### src/rtl/reg_file_mp.sv
// ---------------------------------------------------------------------------
// reg_file_mp
// Parametrised register file with NUM_RD combinational read ports, one write
// port, optional write-to-read bypass, optional hardwired-zero entry 0, a
// pending-write scoreboard for hazard detection and a sequential clear sweep
// that zeroes every entry after reset.
//
// Ports
//   RF_clk       clock, all state changes on the rising edge
//   RF_rst       synchronous active-high reset (restarts the clear sweep)
//   RF_EN        write enable
//   RF_WA/RF_WD  write address / data
//   RF_ADDR      packed read addresses, port i = [i*ADDR_W +: ADDR_W]
//   RF_RS        packed read data,     port i = [i*DATA_W +: DATA_W]
//   RF_RSV_EN    reserve request for RF_RSV_ADDR (marks entry pending)
//   RF_RSV_ADDR  address to reserve
//   RF_PEND      per read port: addressed entry has an outstanding reservation
//   RF_READY     clear sweep finished, writes and reservations accepted
// ---------------------------------------------------------------------------
module reg_file_mp #(
   parameter int unsigned DATA_W   = 32,
   parameter int unsigned ADDR_W   = 5,
   parameter int unsigned NUM_RD   = 2,
   parameter int unsigned ZERO_REG = 1,
   parameter int unsigned BYPASS   = 1
) (
   input  logic                       RF_clk,
   input  logic                       RF_rst,
   input  logic                       RF_EN,
   input  logic [ADDR_W-1:0]          RF_WA,
   input  logic [DATA_W-1:0]          RF_WD,
   input  logic [NUM_RD*ADDR_W-1:0]   RF_ADDR,
   output logic [NUM_RD*DATA_W-1:0]   RF_RS,
   input  logic                       RF_RSV_EN,
   input  logic [ADDR_W-1:0]          RF_RSV_ADDR,
   output logic [NUM_RD-1:0]          RF_PEND,
   output logic                       RF_READY
);

   localparam int unsigned      DEPTH    = 32'd1 << ADDR_W;
   // Sweep index of the final entry; reaching it ends the clear sweep.
   localparam logic [ADDR_W:0]  CLR_LAST = (ADDR_W + 1)'(DEPTH - 32'd1);

   typedef enum logic {
      ST_CLEAR = 1'b0,
      ST_READY = 1'b1
   } state_e;

   state_e              state_q;
   logic [ADDR_W:0]     clr_cnt_q;
   logic                ready_q;
   logic [DEPTH-1:0]    pend_q;
   logic [DEPTH-1:0]    pend_d;
   logic [DATA_W-1:0]   mem_q [DEPTH];

   logic                ready_s;
   logic                wr_ok_s;
   logic                rsv_ok_s;
   logic                sweep_we_s;
   logic                wr_we_s;

   // True when the address selects the hardwired-zero entry.
   function automatic logic is_zero_reg(input logic [ADDR_W-1:0] addr);
      return (ZERO_REG != 32'd0) && (addr == '0);
   endfunction

   assign ready_s    = (state_q == ST_READY);
   assign wr_ok_s    = ready_s && RF_EN && !is_zero_reg(RF_WA);
   assign rsv_ok_s   = ready_s && RF_RSV_EN && !is_zero_reg(RF_RSV_ADDR);
   // Storage is never touched on a reset edge; the sweep zeroes it afterwards.
   assign sweep_we_s = !RF_rst && (state_q == ST_CLEAR);
   assign wr_we_s    = !RF_rst && wr_ok_s;
   assign RF_READY   = ready_q;

   // Scoreboard next state: a reservation wins over a same-cycle write
   // because it names a newer producer for that entry.
   always_comb begin
      pend_d = pend_q;
      for (int unsigned k = 0; k < DEPTH; k++) begin
         pend_d[k] = (rsv_ok_s && (RF_RSV_ADDR == ADDR_W'(k))) ? 1'b1 :
                     (wr_ok_s  && (RF_WA       == ADDR_W'(k))) ? 1'b0 :
                     pend_q[k];
      end
   end

   // Control FSM: clear sweep, ready flag and pending bits.
   always_ff @(posedge RF_clk) begin
      if (RF_rst) begin
         state_q   <= ST_CLEAR;
         clr_cnt_q <= '0;
         ready_q   <= 1'b0;
         pend_q    <= '0;
      end else begin
         case (state_q)
            ST_CLEAR: begin
               clr_cnt_q <= clr_cnt_q + (ADDR_W + 1)'(1);
               if (clr_cnt_q == CLR_LAST) begin
                  state_q <= ST_READY;
                  ready_q <= 1'b1;
               end
            end
            ST_READY: begin
               pend_q <= pend_d;
            end
            default: begin
               state_q   <= ST_CLEAR;
               clr_cnt_q <= '0;
               ready_q   <= 1'b0;
               pend_q    <= '0;
            end
         endcase
      end
   end

   // Storage array: sweep zeroing during CLEAR, normal writes in READY.
   always_ff @(posedge RF_clk) begin
      if (sweep_we_s) begin
         mem_q[clr_cnt_q[ADDR_W-1:0]] <= '0;
      end else if (wr_we_s) begin
         mem_q[RF_WA] <= RF_WD;
      end
   end

   for (genvar g = 0; g < NUM_RD; g++) begin : g_rd
      logic [ADDR_W-1:0] addr_s;
      logic              zero_s;
      logic              hit_s;
      logic [DATA_W-1:0] rs_s;
      logic              pend_s;

      assign addr_s = RF_ADDR[g*ADDR_W +: ADDR_W];
      assign zero_s = is_zero_reg(addr_s);
      // Same-cycle write forwarding to this port.
      assign hit_s  = (BYPASS != 32'd0) && RF_EN && ready_s && (RF_WA == addr_s);

      // Read mux: zero while clearing or for entry 0, then bypass, then array.
      always_comb begin
         rs_s = '0;
         if (!ready_s || zero_s) begin
            rs_s = '0;
         end else if (hit_s) begin
            rs_s = RF_WD;
         end else begin
            rs_s = mem_q[addr_s];
         end
      end

      // A bypassed write satisfies the reservation this very cycle.
      always_comb begin
         pend_s = 1'b0;
         if (!ready_s || zero_s) begin
            pend_s = 1'b0;
         end else begin
            pend_s = pend_q[addr_s] && !hit_s;
         end
      end

      assign RF_RS[g*DATA_W +: DATA_W] = rs_s;
      assign RF_PEND[g]                = pend_s;
   end

endmodule

### config.mk
export PLATFORM = asap7
export DESIGN_NAME = reg_file_mp
export DESIGN_NICKNAME = d
export VERILOG_FILES = /design/src/rtl/reg_file_mp.sv
export SDC_FILE = /design/constraint.sdc
export NUM_CORES = 1
export LEC_CHECK = 0
export BUFFER_PORTS_ARGS = -buffer_cell BUFx2_ASAP7_75t_R
export CAP_MARGIN = 20
export CELL_PAD_IN_SITES_DETAIL_PLACEMENT = 1
export CELL_PAD_IN_SITES_GLOBAL_PLACEMENT = 2
export CORE_MARGIN = 1
export CORE_UTILIZATION = 45
export CORNER = BC
export DETAILED_ROUTE_END_ITERATION = 6
export PLACE_DENSITY = 0.95
export REMOVE_ABC_BUFFERS = 1
export SLEW_MARGIN = 15
export SYNTH_ARGS = -nofsm -noshare
export SYNTH_HDL_FRONTEND = slang
export SYNTH_SLANG_ARGS = --single-unit
### constraint.sdc
# times in ps, capacitances in fF
create_clock -name RF_clk -period 450 [get_ports RF_clk]
set_input_delay 45 -clock RF_clk [delete_from_list [all_inputs] [get_ports RF_clk]]
set_output_delay 45 -clock RF_clk [all_outputs]
set_load 0.5 [all_outputs]
==> results of run 1 <==
==> worst register-to-register path: cells and delay by family (launching register included) <==
family	cells	stage delay (ps)
simple gates	2	102
flops	1	69
buf+inv	2	72
compound gates	3	144
==> what timing repair did <==
item | CTS | global route
gates resized for setup | 2 | 2
hold buffers | 58 | 0
endpoints found under the setup margin | 4 | 9
pin swaps | 0 | 0
endpoints found under the hold margin | 292 | 0
==> Yosys cell counts, drive strengths merged <==
master	instances	share of area, %
OA21	139	1.5
AND4	312	3.4
AO33	4	0.062
AND3	556	5.2
AO21	482	4.5
XNOR2	3	0.051
AND2	90	0.84
OR4	17	0.18
BUF	922	7.4
XOR2	7	0.12
OA33	8	0.12
AOI22	5	0.077
NOR2	65	0.63
AOI221	12	0.26
AO211	1	0.025
AND5	3	0.037
OA211	1011	13
AOI21	386	4.8
DFFHQN	1063	33
INV	572	2.7
AO32	5	0.062
OAI21	370	4.6
OR5	4	0.050
AO221	45	0.70
OR3	782	7.3
NAND2	1053	9.8
AO22	6	0.084
OR2	25	0.23
OAI22	4	0.062
AOI211	1	0.019
==> state kept, by name, indices dropped and copies added (netlist names) <==
register,count
mem_q,1024
RF_READY,1
pend_q,31
ready_s,1
clr_cnt_q,6
==> how the worst min path moves through the flow <==
stage,slack [ps],end,cells after the start
6_report,12,mem_q[18][9],4
2_1_floorplan,34,mem_q[14][12],1
3_5_place_dp,35,mem_q[14][6],1
4_1_cts,0.07,mem_q[26][27],4
5_1_grt,8,mem_q[2][12],3
3_3_place_gp,35,mem_q[30][14],1
==> layer usage <==
| layer | track usage (%) | share of wire, % | up-vias |
|---|---|---|---|
| M1 | - | - | 27300 |
| M2 | 38.8 | 31 | 46200 |
| M3 | 35.8 | 49 | 8256 |
| M4 | 5.86 | 18 | 786 |
| M5 | 3.15 | 3.0 | 16 |
| M6 | 0 | 0.053 | 2 |
| M7 | 0 | 0 | - |
==> power by group through the flow <==
| stage | combinational, mW | clock (mW) | sequential [mW] |
|---|---|---|---|
| 2_1_floorplan | 0.961 | 0 | 4.23 |
| 3_3_place_gp | 1.39 | 0 | 4.25 |
| 3_5_place_dp | 1.40 | 0 | 4.26 |
| 4_1_cts | 1.42 | 3.39 | 4.14 |
| 5_1_grt | 1.48 | 3.49 | 4.14 |
| 6_report | 1.45 | 3.42 | 4.14 |
==> per-stage QoR <==
step | TNS [ps] | hold slack (ps) | setup slack, ps | util [%]
floorplan | -177570 | 34.0 | -255 | -
global placement | 0 | 34.6 | 26.9 | 44.5
detailed placement | 0 | 34.9 | 26.3 | 44.5
CTS | 0 | 0.0739 | 0.860 | 46.2
global route | 0 | 8.44 | 5.37 | 46.2
finish | -5.11 | 12.0 | -2.58 | 46.2
==> area by class of cell <==
cell class	count	area (sq um)	area share [%]
clock buffer	90	30.7	3.18
clock inverter	13	1.34	0.139
inverter	572	25.2	2.61
multi-input combinational	5396	539	55.9
sequential	1063	310	32.2
tap	423	12.3	1.28
timing repair buffer	482	45.6	4.73
==> cells by family (layout without fill, tap and decap cells) <==
group	after synthesis	after routing
buffers and inverters	1494	1157
AO/OA/AOI/OAI	2479	2479
flip-flops	1063	1063
AND/OR/NAND/NOR	2907	2907
XOR/XNOR	10	10
==> results.cfg, run 1 <==
[place]
port-buffer-count = 122
placed_cell_area_sq_um = 928
placed_cells = 7878
place_hpwl_microns = 20800
gp_congestion = 0.608

[power_and_ir_drop]
power_frac_seq_pct = 45.9
leakage_nw = 674
irDropWorstVdd_v = 0.00532
power_mw = 9.01
p_sw_mw = 2.41
power.share.combinational_pct = 16.1
power.density_nw_per_um2 = 9350
p_clk_share_pct = 38.0
intPower_mw = 6.60
swShare_pct = 26.7

[global_route]
grt_pass1_wl_microns = 47200
grt.total_usage_pct = 17.2
grt_pass1_vias = 71300
grt_max_degree = 75
overflow = 0

[die]
die_h_microns = 47.8
io_pins = 123
core-area_sq_um = 2080
die_area_sq_um = 2280
fp.dieW_microns = 47.8
row_count = 169
start_util_pct = 45.2

[clock_tree]
h-tree-depth = 2
clk_transition_reported_paths_ps = 19
clock-sinks = 1063
cts_tree = done
clk_path_buf_depth = 3
clk_latency_ps = 79
cts_setup_buffers = 0
cts_root_buffer = BUFx16f
cts_buffers = 56

[worst_setup_path]
arrival_ps = 408
path_common_cell = OA211x2
r2r_start = ready_s
start_kind = primary input
critical_path.top_delay_family = buffers and inverters
crit_slowest_cell = INVx4
rr_endpoint = mem_q[31][7]
crit_buf_inv = 4
timing.reg2reg.setup_slack_ps = 46
worstPathRequired_ps = 405
r2r_cells = 7
critPathMaxStageDelay_ps = 65
cp_max_fo = 67
worstSetupPathType = primary input to output port
setup.worst_path.start = RF_ADDR[6]
worstSetupEndpoint = RF_RS[44]
end_kind = output port
cp.depth = 9
path_cells = BUFx8 > INVx4 > BUFx6f > OA211x2 > OR3x1 > AND3x1 > AO221x1 > OA211x2 > BUFx2

[finish]
final_cell_mix = 1063 x DFFHQNx1, 1040 x NAND2x1, 1011 x OA211x2
layout.cells.most_common = DFFHQNx1
nets = 7627
fin_cells = 8039
antenna_cells = 0
area_delta_synth_final_pct = 2.28
drive_gt1_share_pct = 25.1
nFillCells = 13400
fin_area_sq_um = 964

[timing]
period_minus_slack_ps = 453
period_share_pct = 101
worst_slew_pin_slew_ps = 259
finalHoldViolations = 0
skew_ps = 8.78
drv_slew = 0
finalSetupViolCount = 2
setup_ws_ps = -2.58
fmax_ghz = 2.21
relSlewSlack_pct = 18.9
rsz0062_at_grt = no

[route]
wl_m4_microns = 6070
ant_nets = 0
dr_wl_m3_microns = 16600
drt-total-wl_microns = 34100
drt_iter0_drc = 2480
vias = 82500
via_per_inst = 10.3
drt-m2-wl_microns = 10500
route.detailed.drc = 0
avgRoutedWirePerCell_microns = 4.25
dr.pass1.iters = 6

[yosys]
ys_types = 38
synth_comb_area_leader = compound AO/OA/AOI/OAI gates
synth-seq-cells = 1063
yosysWarnings = 1
ys_seq_area_share_pct = 32.9
synthesis.instances = 7953
synth_simple_gate_area_share_pct = 27.6
syn_avg_cell_area_sq_um = 0.118
synth_adder_area_share_pct = 0
mappedNetlistArea_sq_um = 942
synth_xor_xnor_area_share_pct = 0.170
synth_compound_area_share_pct = 29.3

[min_path]
hp-class = primary input to flip-flop
hold_path_startpoint = RF_WD[9]

[run_status]
outcome = complete, but fails checks
failed_checks = setup timing

[flow_run]
cap_violations = 0
Note: power is estimated with default switching activity, not from simulation.
==> run 2, diff against run 1 <==
--- a/config.mk
+++ b/config.mk
@@ -7,13 +7,12 @@
 export LEC_CHECK = 0
 export BUFFER_PORTS_ARGS = -buffer_cell BUFx2_ASAP7_75t_R
 export CAP_MARGIN = 20
-export CELL_PAD_IN_SITES_DETAIL_PLACEMENT = 1
-export CELL_PAD_IN_SITES_GLOBAL_PLACEMENT = 2
 export CORE_MARGIN = 1
-export CORE_UTILIZATION = 45
+export CORE_UTILIZATION = 65
 export CORNER = BC
+export CTS_CLUSTER_DIAMETER = 15
 export DETAILED_ROUTE_END_ITERATION = 6
-export PLACE_DENSITY = 0.95
+export PLACE_DENSITY = 0.92
 export REMOVE_ABC_BUFFERS = 1
 export SLEW_MARGIN = 15
 export SYNTH_ARGS = -nofsm -noshare
==> run 2 against run 1 <==
Compared with the run above:
- first-iteration DRC count is 29% higher
- the flow now finishes without violations
- cell area down 1.7%
- flip-flop and latch count stayed put
- total power down 6.4%
- via count is 0.67% lower
- clock power is 16% lower
==> results.cfg, run 2 (synthesis results as in run 1) <==
[finish]
fin_area_sq_um = 948
layout.cells.most_common = DFFHQNx1
area_delta_synth_final_pct = 0.558
antenna_cells = 0
seq_area_sq_um = 310
multi_input_area_sq_um = 539
largest_register = mem_q
nets = 7561
drive_gt1_share_pct = 24.5
final_cell_mix = 1063 x DFFHQNx1, 1040 x NAND2x1, 1011 x OA211x2
fin_util_pct = 65.9
largest_register_ffs = 1024
reg.largest.list = mem_q: 1024 flops, pend_q: 31 flops, clr_cnt_q: 6 flops
nFillCells = 6816

[worst_setup_path]
cp_max_fo = 14
worstPathRequired_ps = 405
arrival_ps = 399
end_kind = output port
worstSetupPathType = flip-flop to output port
start_kind = flip-flop

[route]
avgRoutedWirePerCell_microns = 3.88
ant_nets = 0
route.detailed.drc = 0
drt-total-wl_microns = 30700
via_per_inst = 10.4
dr.pass1.iters = 5
drt_iter0_drc = 3189
vias = 82000

[global_route]
overflow = 0
grt_max_degree = 86
grt.total_usage_pct = 21.7
grt_pass1_wl_microns = 43100
grt_pass1_vias = 70700

[timing]
fmax_ghz = 2.25
drv_slew = 0
finalHoldViolations = 0
skew_ps = 11.6
relSlewSlack_pct = 21.6
period_minus_slack_ps = 444
finalSetupViolCount = 0
period_share_pct = 98.6
rsz0062_at_grt = no
worst_slew_pin_slew_ps = 251

[place]
placed_cell_area_sq_um = 919
port-buffer-count = 122
gp_congestion = 0.635
place_hpwl_microns = 18200

[die]
die_h_microns = 40.1
fp.dieW_microns = 40.1
row_count = 140
die_area_sq_um = 1610
io_pins = 123
core-area_sq_um = 1440
start_util_pct = 65.6

[clock_tree]
h-tree-depth = 2
clk_path_buf_depth = 3
cts_buffers = 54
clk_latency_ps = 90
cts_setup_buffers = 0
cts_root_buffer = BUFx8
clock-sinks = 1063
cts_tree = done
clk_transition_reported_paths_ps = 17

[power_and_ir_drop]
leakage_nw = 659
power.density_nw_per_um2 = 8900
irDropWorstVdd_v = 0.00552

[flow_run]
cap_violations = 0

[run_status]
outcome = finished, final reports clean

[min_path]
hp-class = primary input to flip-flop
-- run 2: cell type report --
type	instances	share of cell area (%)
Clock buffer	93	2.57
Inverter	572	2.66
Clock inverter	8	0.0723
Timing Repair Buffer	418	4.05
Tap cell	351	1.08
Sequential cell	1063	32.7
Multi-Input combinational cell	5396	56.9
-- run 2: critical path: stages (launching register included) --
cell	delay, ps
DFFHQNx1	65
INVx1	42
NAND2x1	31
OR3x1	23
AND3x2	47
BUFx6f	26
OA21x2	22
AO221x1	16
BUFx2	15
-- run 2: where the power goes --
part / internal [mW] / switching [mW] / leakage [nW] / total [mW]
registers: 3.88 / 0.260 / 153 / 4.14
logic: 0.674 / 0.754 / 481 / 1.43
clock network: 1.54 / 1.33 / 24.5 / 2.87
total: 6.09 / 2.35 / 659 / 8.44
-- run 2: worst paths after layout --
| check | depth (start not counted) | from | end | slack [ps] |
|---|---|---|---|---|
| setup / recovery | 8 | ready_s | RF_RS[17] | 6 |
| hold / removal | 4 | RF_WD[9] | mem_q[26][9] | 3 |
| setup reg to reg | 7 | ready_s | mem_q[30][24] | 19 |
| hold reg to reg | 1 | mem_q[6][1] | mem_q[6][1] | 35 |
-- run 2: routing by layer --
layer  GRT usage, %  share of wire (%)  routed length [microns]  vias up
M2             44.3                 23                     6940    41600
M1                -                  -                        -    27200
M7            0.319               0.18                       55        -
M4             12.0                 25                     7700     1802
M5             7.61                6.1                     1880      130
M6           0.0722               0.34                      103       16
M3             42.7                 46                    14000    11200
-- run 2: what timing repair did --
action                     CTS  global route
hold buffers                51             0
resized for setup            2             2
hold endpoints to repair   322             0
setup endpoints to repair   15             7
-- run 2: stage by stage --
stage | instances | hold slack [ps] | worst slack, ps | power, mW | setup TNS (ps)
after detailed placement | 7749 | 34.9 | 54.5 | 5.62 | 0
after global placement | 7749 | 34.6 | 63.7 | 5.59 | 0
after CTS | 7901 | 0.562 | 2.58 | 8.33 | 0
after floorplan | 7031 | 34.0 | -255 | 5.19 | -177570
after global routing | 7901 | 0.971 | 4.50 | 8.50 | 0
final | 7901 | 2.71 | 6.47 | 8.44 | 0
==> run 3, diff against run 2 <==
--- a/config.mk
+++ b/config.mk
@@ -5,6 +5,7 @@
 export SDC_FILE = /design/constraint.sdc
 export NUM_CORES = 1
 export LEC_CHECK = 0
+export ABC_AREA = 1
 export BUFFER_PORTS_ARGS = -buffer_cell BUFx2_ASAP7_75t_R
 export CAP_MARGIN = 20
 export CORE_MARGIN = 1
==> run 3 against run 2 <==
Compared with the run above:
- the flow now finishes with violations (slew limit)
- wire length increased by 5.5%
- flip-flop and latch count unchanged
- clock skew increased by 0.26 ps
- largest power group unchanged
==> results.cfg, run 3 <==
[timing]
rsz0062_at_grt = no
hold_slack_ps = 5.11
period_share_pct = 93.2
worst_slew_pin_slew_ps = 358
period_minus_slack_ps = 419
drv_slew = 41
skew_ps = 11.8
finalSetupViolCount = 0
fmax_ghz = 2.39
finalHoldViolations = 0
relSlewSlack_pct = -11.8

[route]
ant_nets = 0
vias = 91500
drt-total-wl_microns = 32400
avgRoutedWirePerCell_microns = 3.26
dr.pass1.iters = 7
route.detailed.drc = 0
via_per_inst = 9.22
drt_iter0_drc = 1855

[global_route]
top_usage_layer = M2
grt_use_m2_pct = 40.6
grt_max_degree = 159
grt_pass1_vias = 83300
grt_pass1_wl_microns = 47800
grt_util_m4_pct = 6.99
gr-usage-m3_pct = 40.1
grt.total_usage_pct = 18.9
overflow = 0

[min_path]
hp-class = primary input to flip-flop

[yosys]
mappedNetlistArea_sq_um = 1180
ys_types = 34
synthTopCellsByArea = DFFHQNx1 26%, OAI21x1 15%, NAND3x1 14%
syn_avg_cell_area_sq_um = 0.119
synth_top_area_cell = DFFHQNx1
synth_top_area_share_pct = 26.4
synth-seq-cells = 1063
yosys.cell_count.top_type = OAI21x1
synth-async-reset-ratio_pct = 0
yosysWarnings = 1
synthTopCellsByCount = 1492 x OAI21x1, 1489 x NAND2x1, 1084 x INVx1, 1079 x AO21x1, 1063 x DFFHQNx1
synth_flop_cell = DFFHQNx1
synthesis.instances = 9897
ys_seq_area_share_pct = 26.4

[clock_tree]
cts_tree = done
cts_setup_buffers = 0
clk_path_buf_depth = 3
cts_buffers = 55
clock-sinks = 1063
clk_transition_reported_paths_ps = 18
clk_latency_ps = 88
cts_root_buffer = BUFx8
h-tree-depth = 2

[finish]
reg.largest.list = mem_q: 1024 flops, pend_q: 31 flops, clr_cnt_q: 6 flops
area_delta_synth_final_pct = 1.48
nets = 9550
largest_register_ffs = 1024
drive_gt1_share_pct = 14.9
fin_area_sq_um = 1190
layout.cells.most_common = OAI21x1
fin_util_pct = 66.2
antenna_cells = 0
largest_register = mem_q
final_cell_mix = 1492 x OAI21x1, 1488 x NAND2x1, 1079 x AO21x1

[power_and_ir_drop]
power.density_nw_per_um2 = 6400
leakage_nw = 763
irDropWorstVdd_v = 0.00470

[die]
io_pins = 123
row_count = 157
die_h_microns = 44.5
core-area_sq_um = 1800
start_util_pct = 65.3
die_area_sq_um = 1980
fp.dieW_microns = 44.5

[place]
gp_congestion = 0.603
placed_cell_area_sq_um = 1170
place_hpwl_microns = 20100
port-buffer-count = 122

[worst_setup_path]
end_kind = output port
timing.reg2reg.setup_slack_ps = 33
worstSetupPathType = flip-flop to output port
setup.worst_path.start = ready_s
rr_endpoint = mem_q[11][20]
arrival_ps = 374
cp_max_fo = 13
r2r_cells = 10
r2r_start = ready_s
worstPathRequired_ps = 405
start_kind = flip-flop
worstSetupEndpoint = RF_RS[54]

[run_status]
failed_checks = slew limit
outcome = complete, but fails checks

[flow_run]
cap_violations = 0
==> run 3: through the flow <==
stage                     std cells   TNS, ps  power (mW)  worst slack, ps
after global routing           9925         0        7.70             15.7
after detailed placement       9813         0        5.00             57.8
final                          9925         0        7.63             30.7
after global placement         9813         0        4.99             60.9
after CTS                      9925         0        7.56             9.63
after floorplan                8874  -1431190        4.79            -1839
==> run 3: worst min-delay path by stage <==
stage              startpoint            to  slack [ps]  depth (start not counted)
2_1_floorplan    mem_q[0][11]  mem_q[0][11]          37                          1
3_3_place_gp     mem_q[0][11]  mem_q[0][11]          39                          1
3_5_place_dp     mem_q[0][11]  mem_q[0][11]          39                          1
4_1_cts        RF_RSV_ADDR[2]    pend_q[10]         0.5                          4
5_1_grt                RF_rst    pend_q[30]           3                          4
6_report       RF_RSV_ADDR[2]    pend_q[10]           5                          4
==> run 3: area by class of cell <==
type	instances	area, sq um
inverters	1094	48.6
fillers	7677	609
flip-flops and latches	1063	310
repair buffers	563	60.9
multi-input cells	6717	739
clock inverters	10	1.46
clock buffers	85	21.6
well taps	393	11.5
==> run 3: power breakdown <==
part	switching (mW)	internal [mW]
registers	0.00109	3.55
clock network	1.35	1.37
logic	0.911	0.456
total	2.26	5.38
==> run 3: logic make-up after synthesis <==
| family | Yosys count | share of synthesized area, % |
|---|---|---|
| flip-flops | 1063 | 26.4 |
| AO/OA/AOI/OAI | 3776 | 34.3 |
| AND/OR/NAND/NOR | 2931 | 28.3 |
| XOR/XNOR | 10 | 0.136 |
| buffers and inverters | 2117 | 10.9 |
==> run 3: layer usage <==
layer  wire [microns]  part of all wire (%)
M6                 37                  0.11
M4               6840                    21
M7                 22                 0.068
M5               1250                   3.9
M2               8170                    25
M3              16000                    50
==> run 3: what timing repair did <==
item | CTS | global route
resized for setup | 0 | 1
endpoints found under the setup margin | 0 | 15
hold buffers | 17 | 0
endpoints found under the hold margin | 26 | 0
==> run 3: worst max-delay path, stage by stage (launching register included) <==
cell and delay, ps:
DFFHQNx1 58, NOR2x1 46, AND3x1 24, AND2x2 21, NOR2x1 37, BUFx3 34
OAI21x1 18, NAND2x1 12, BUFx2 14
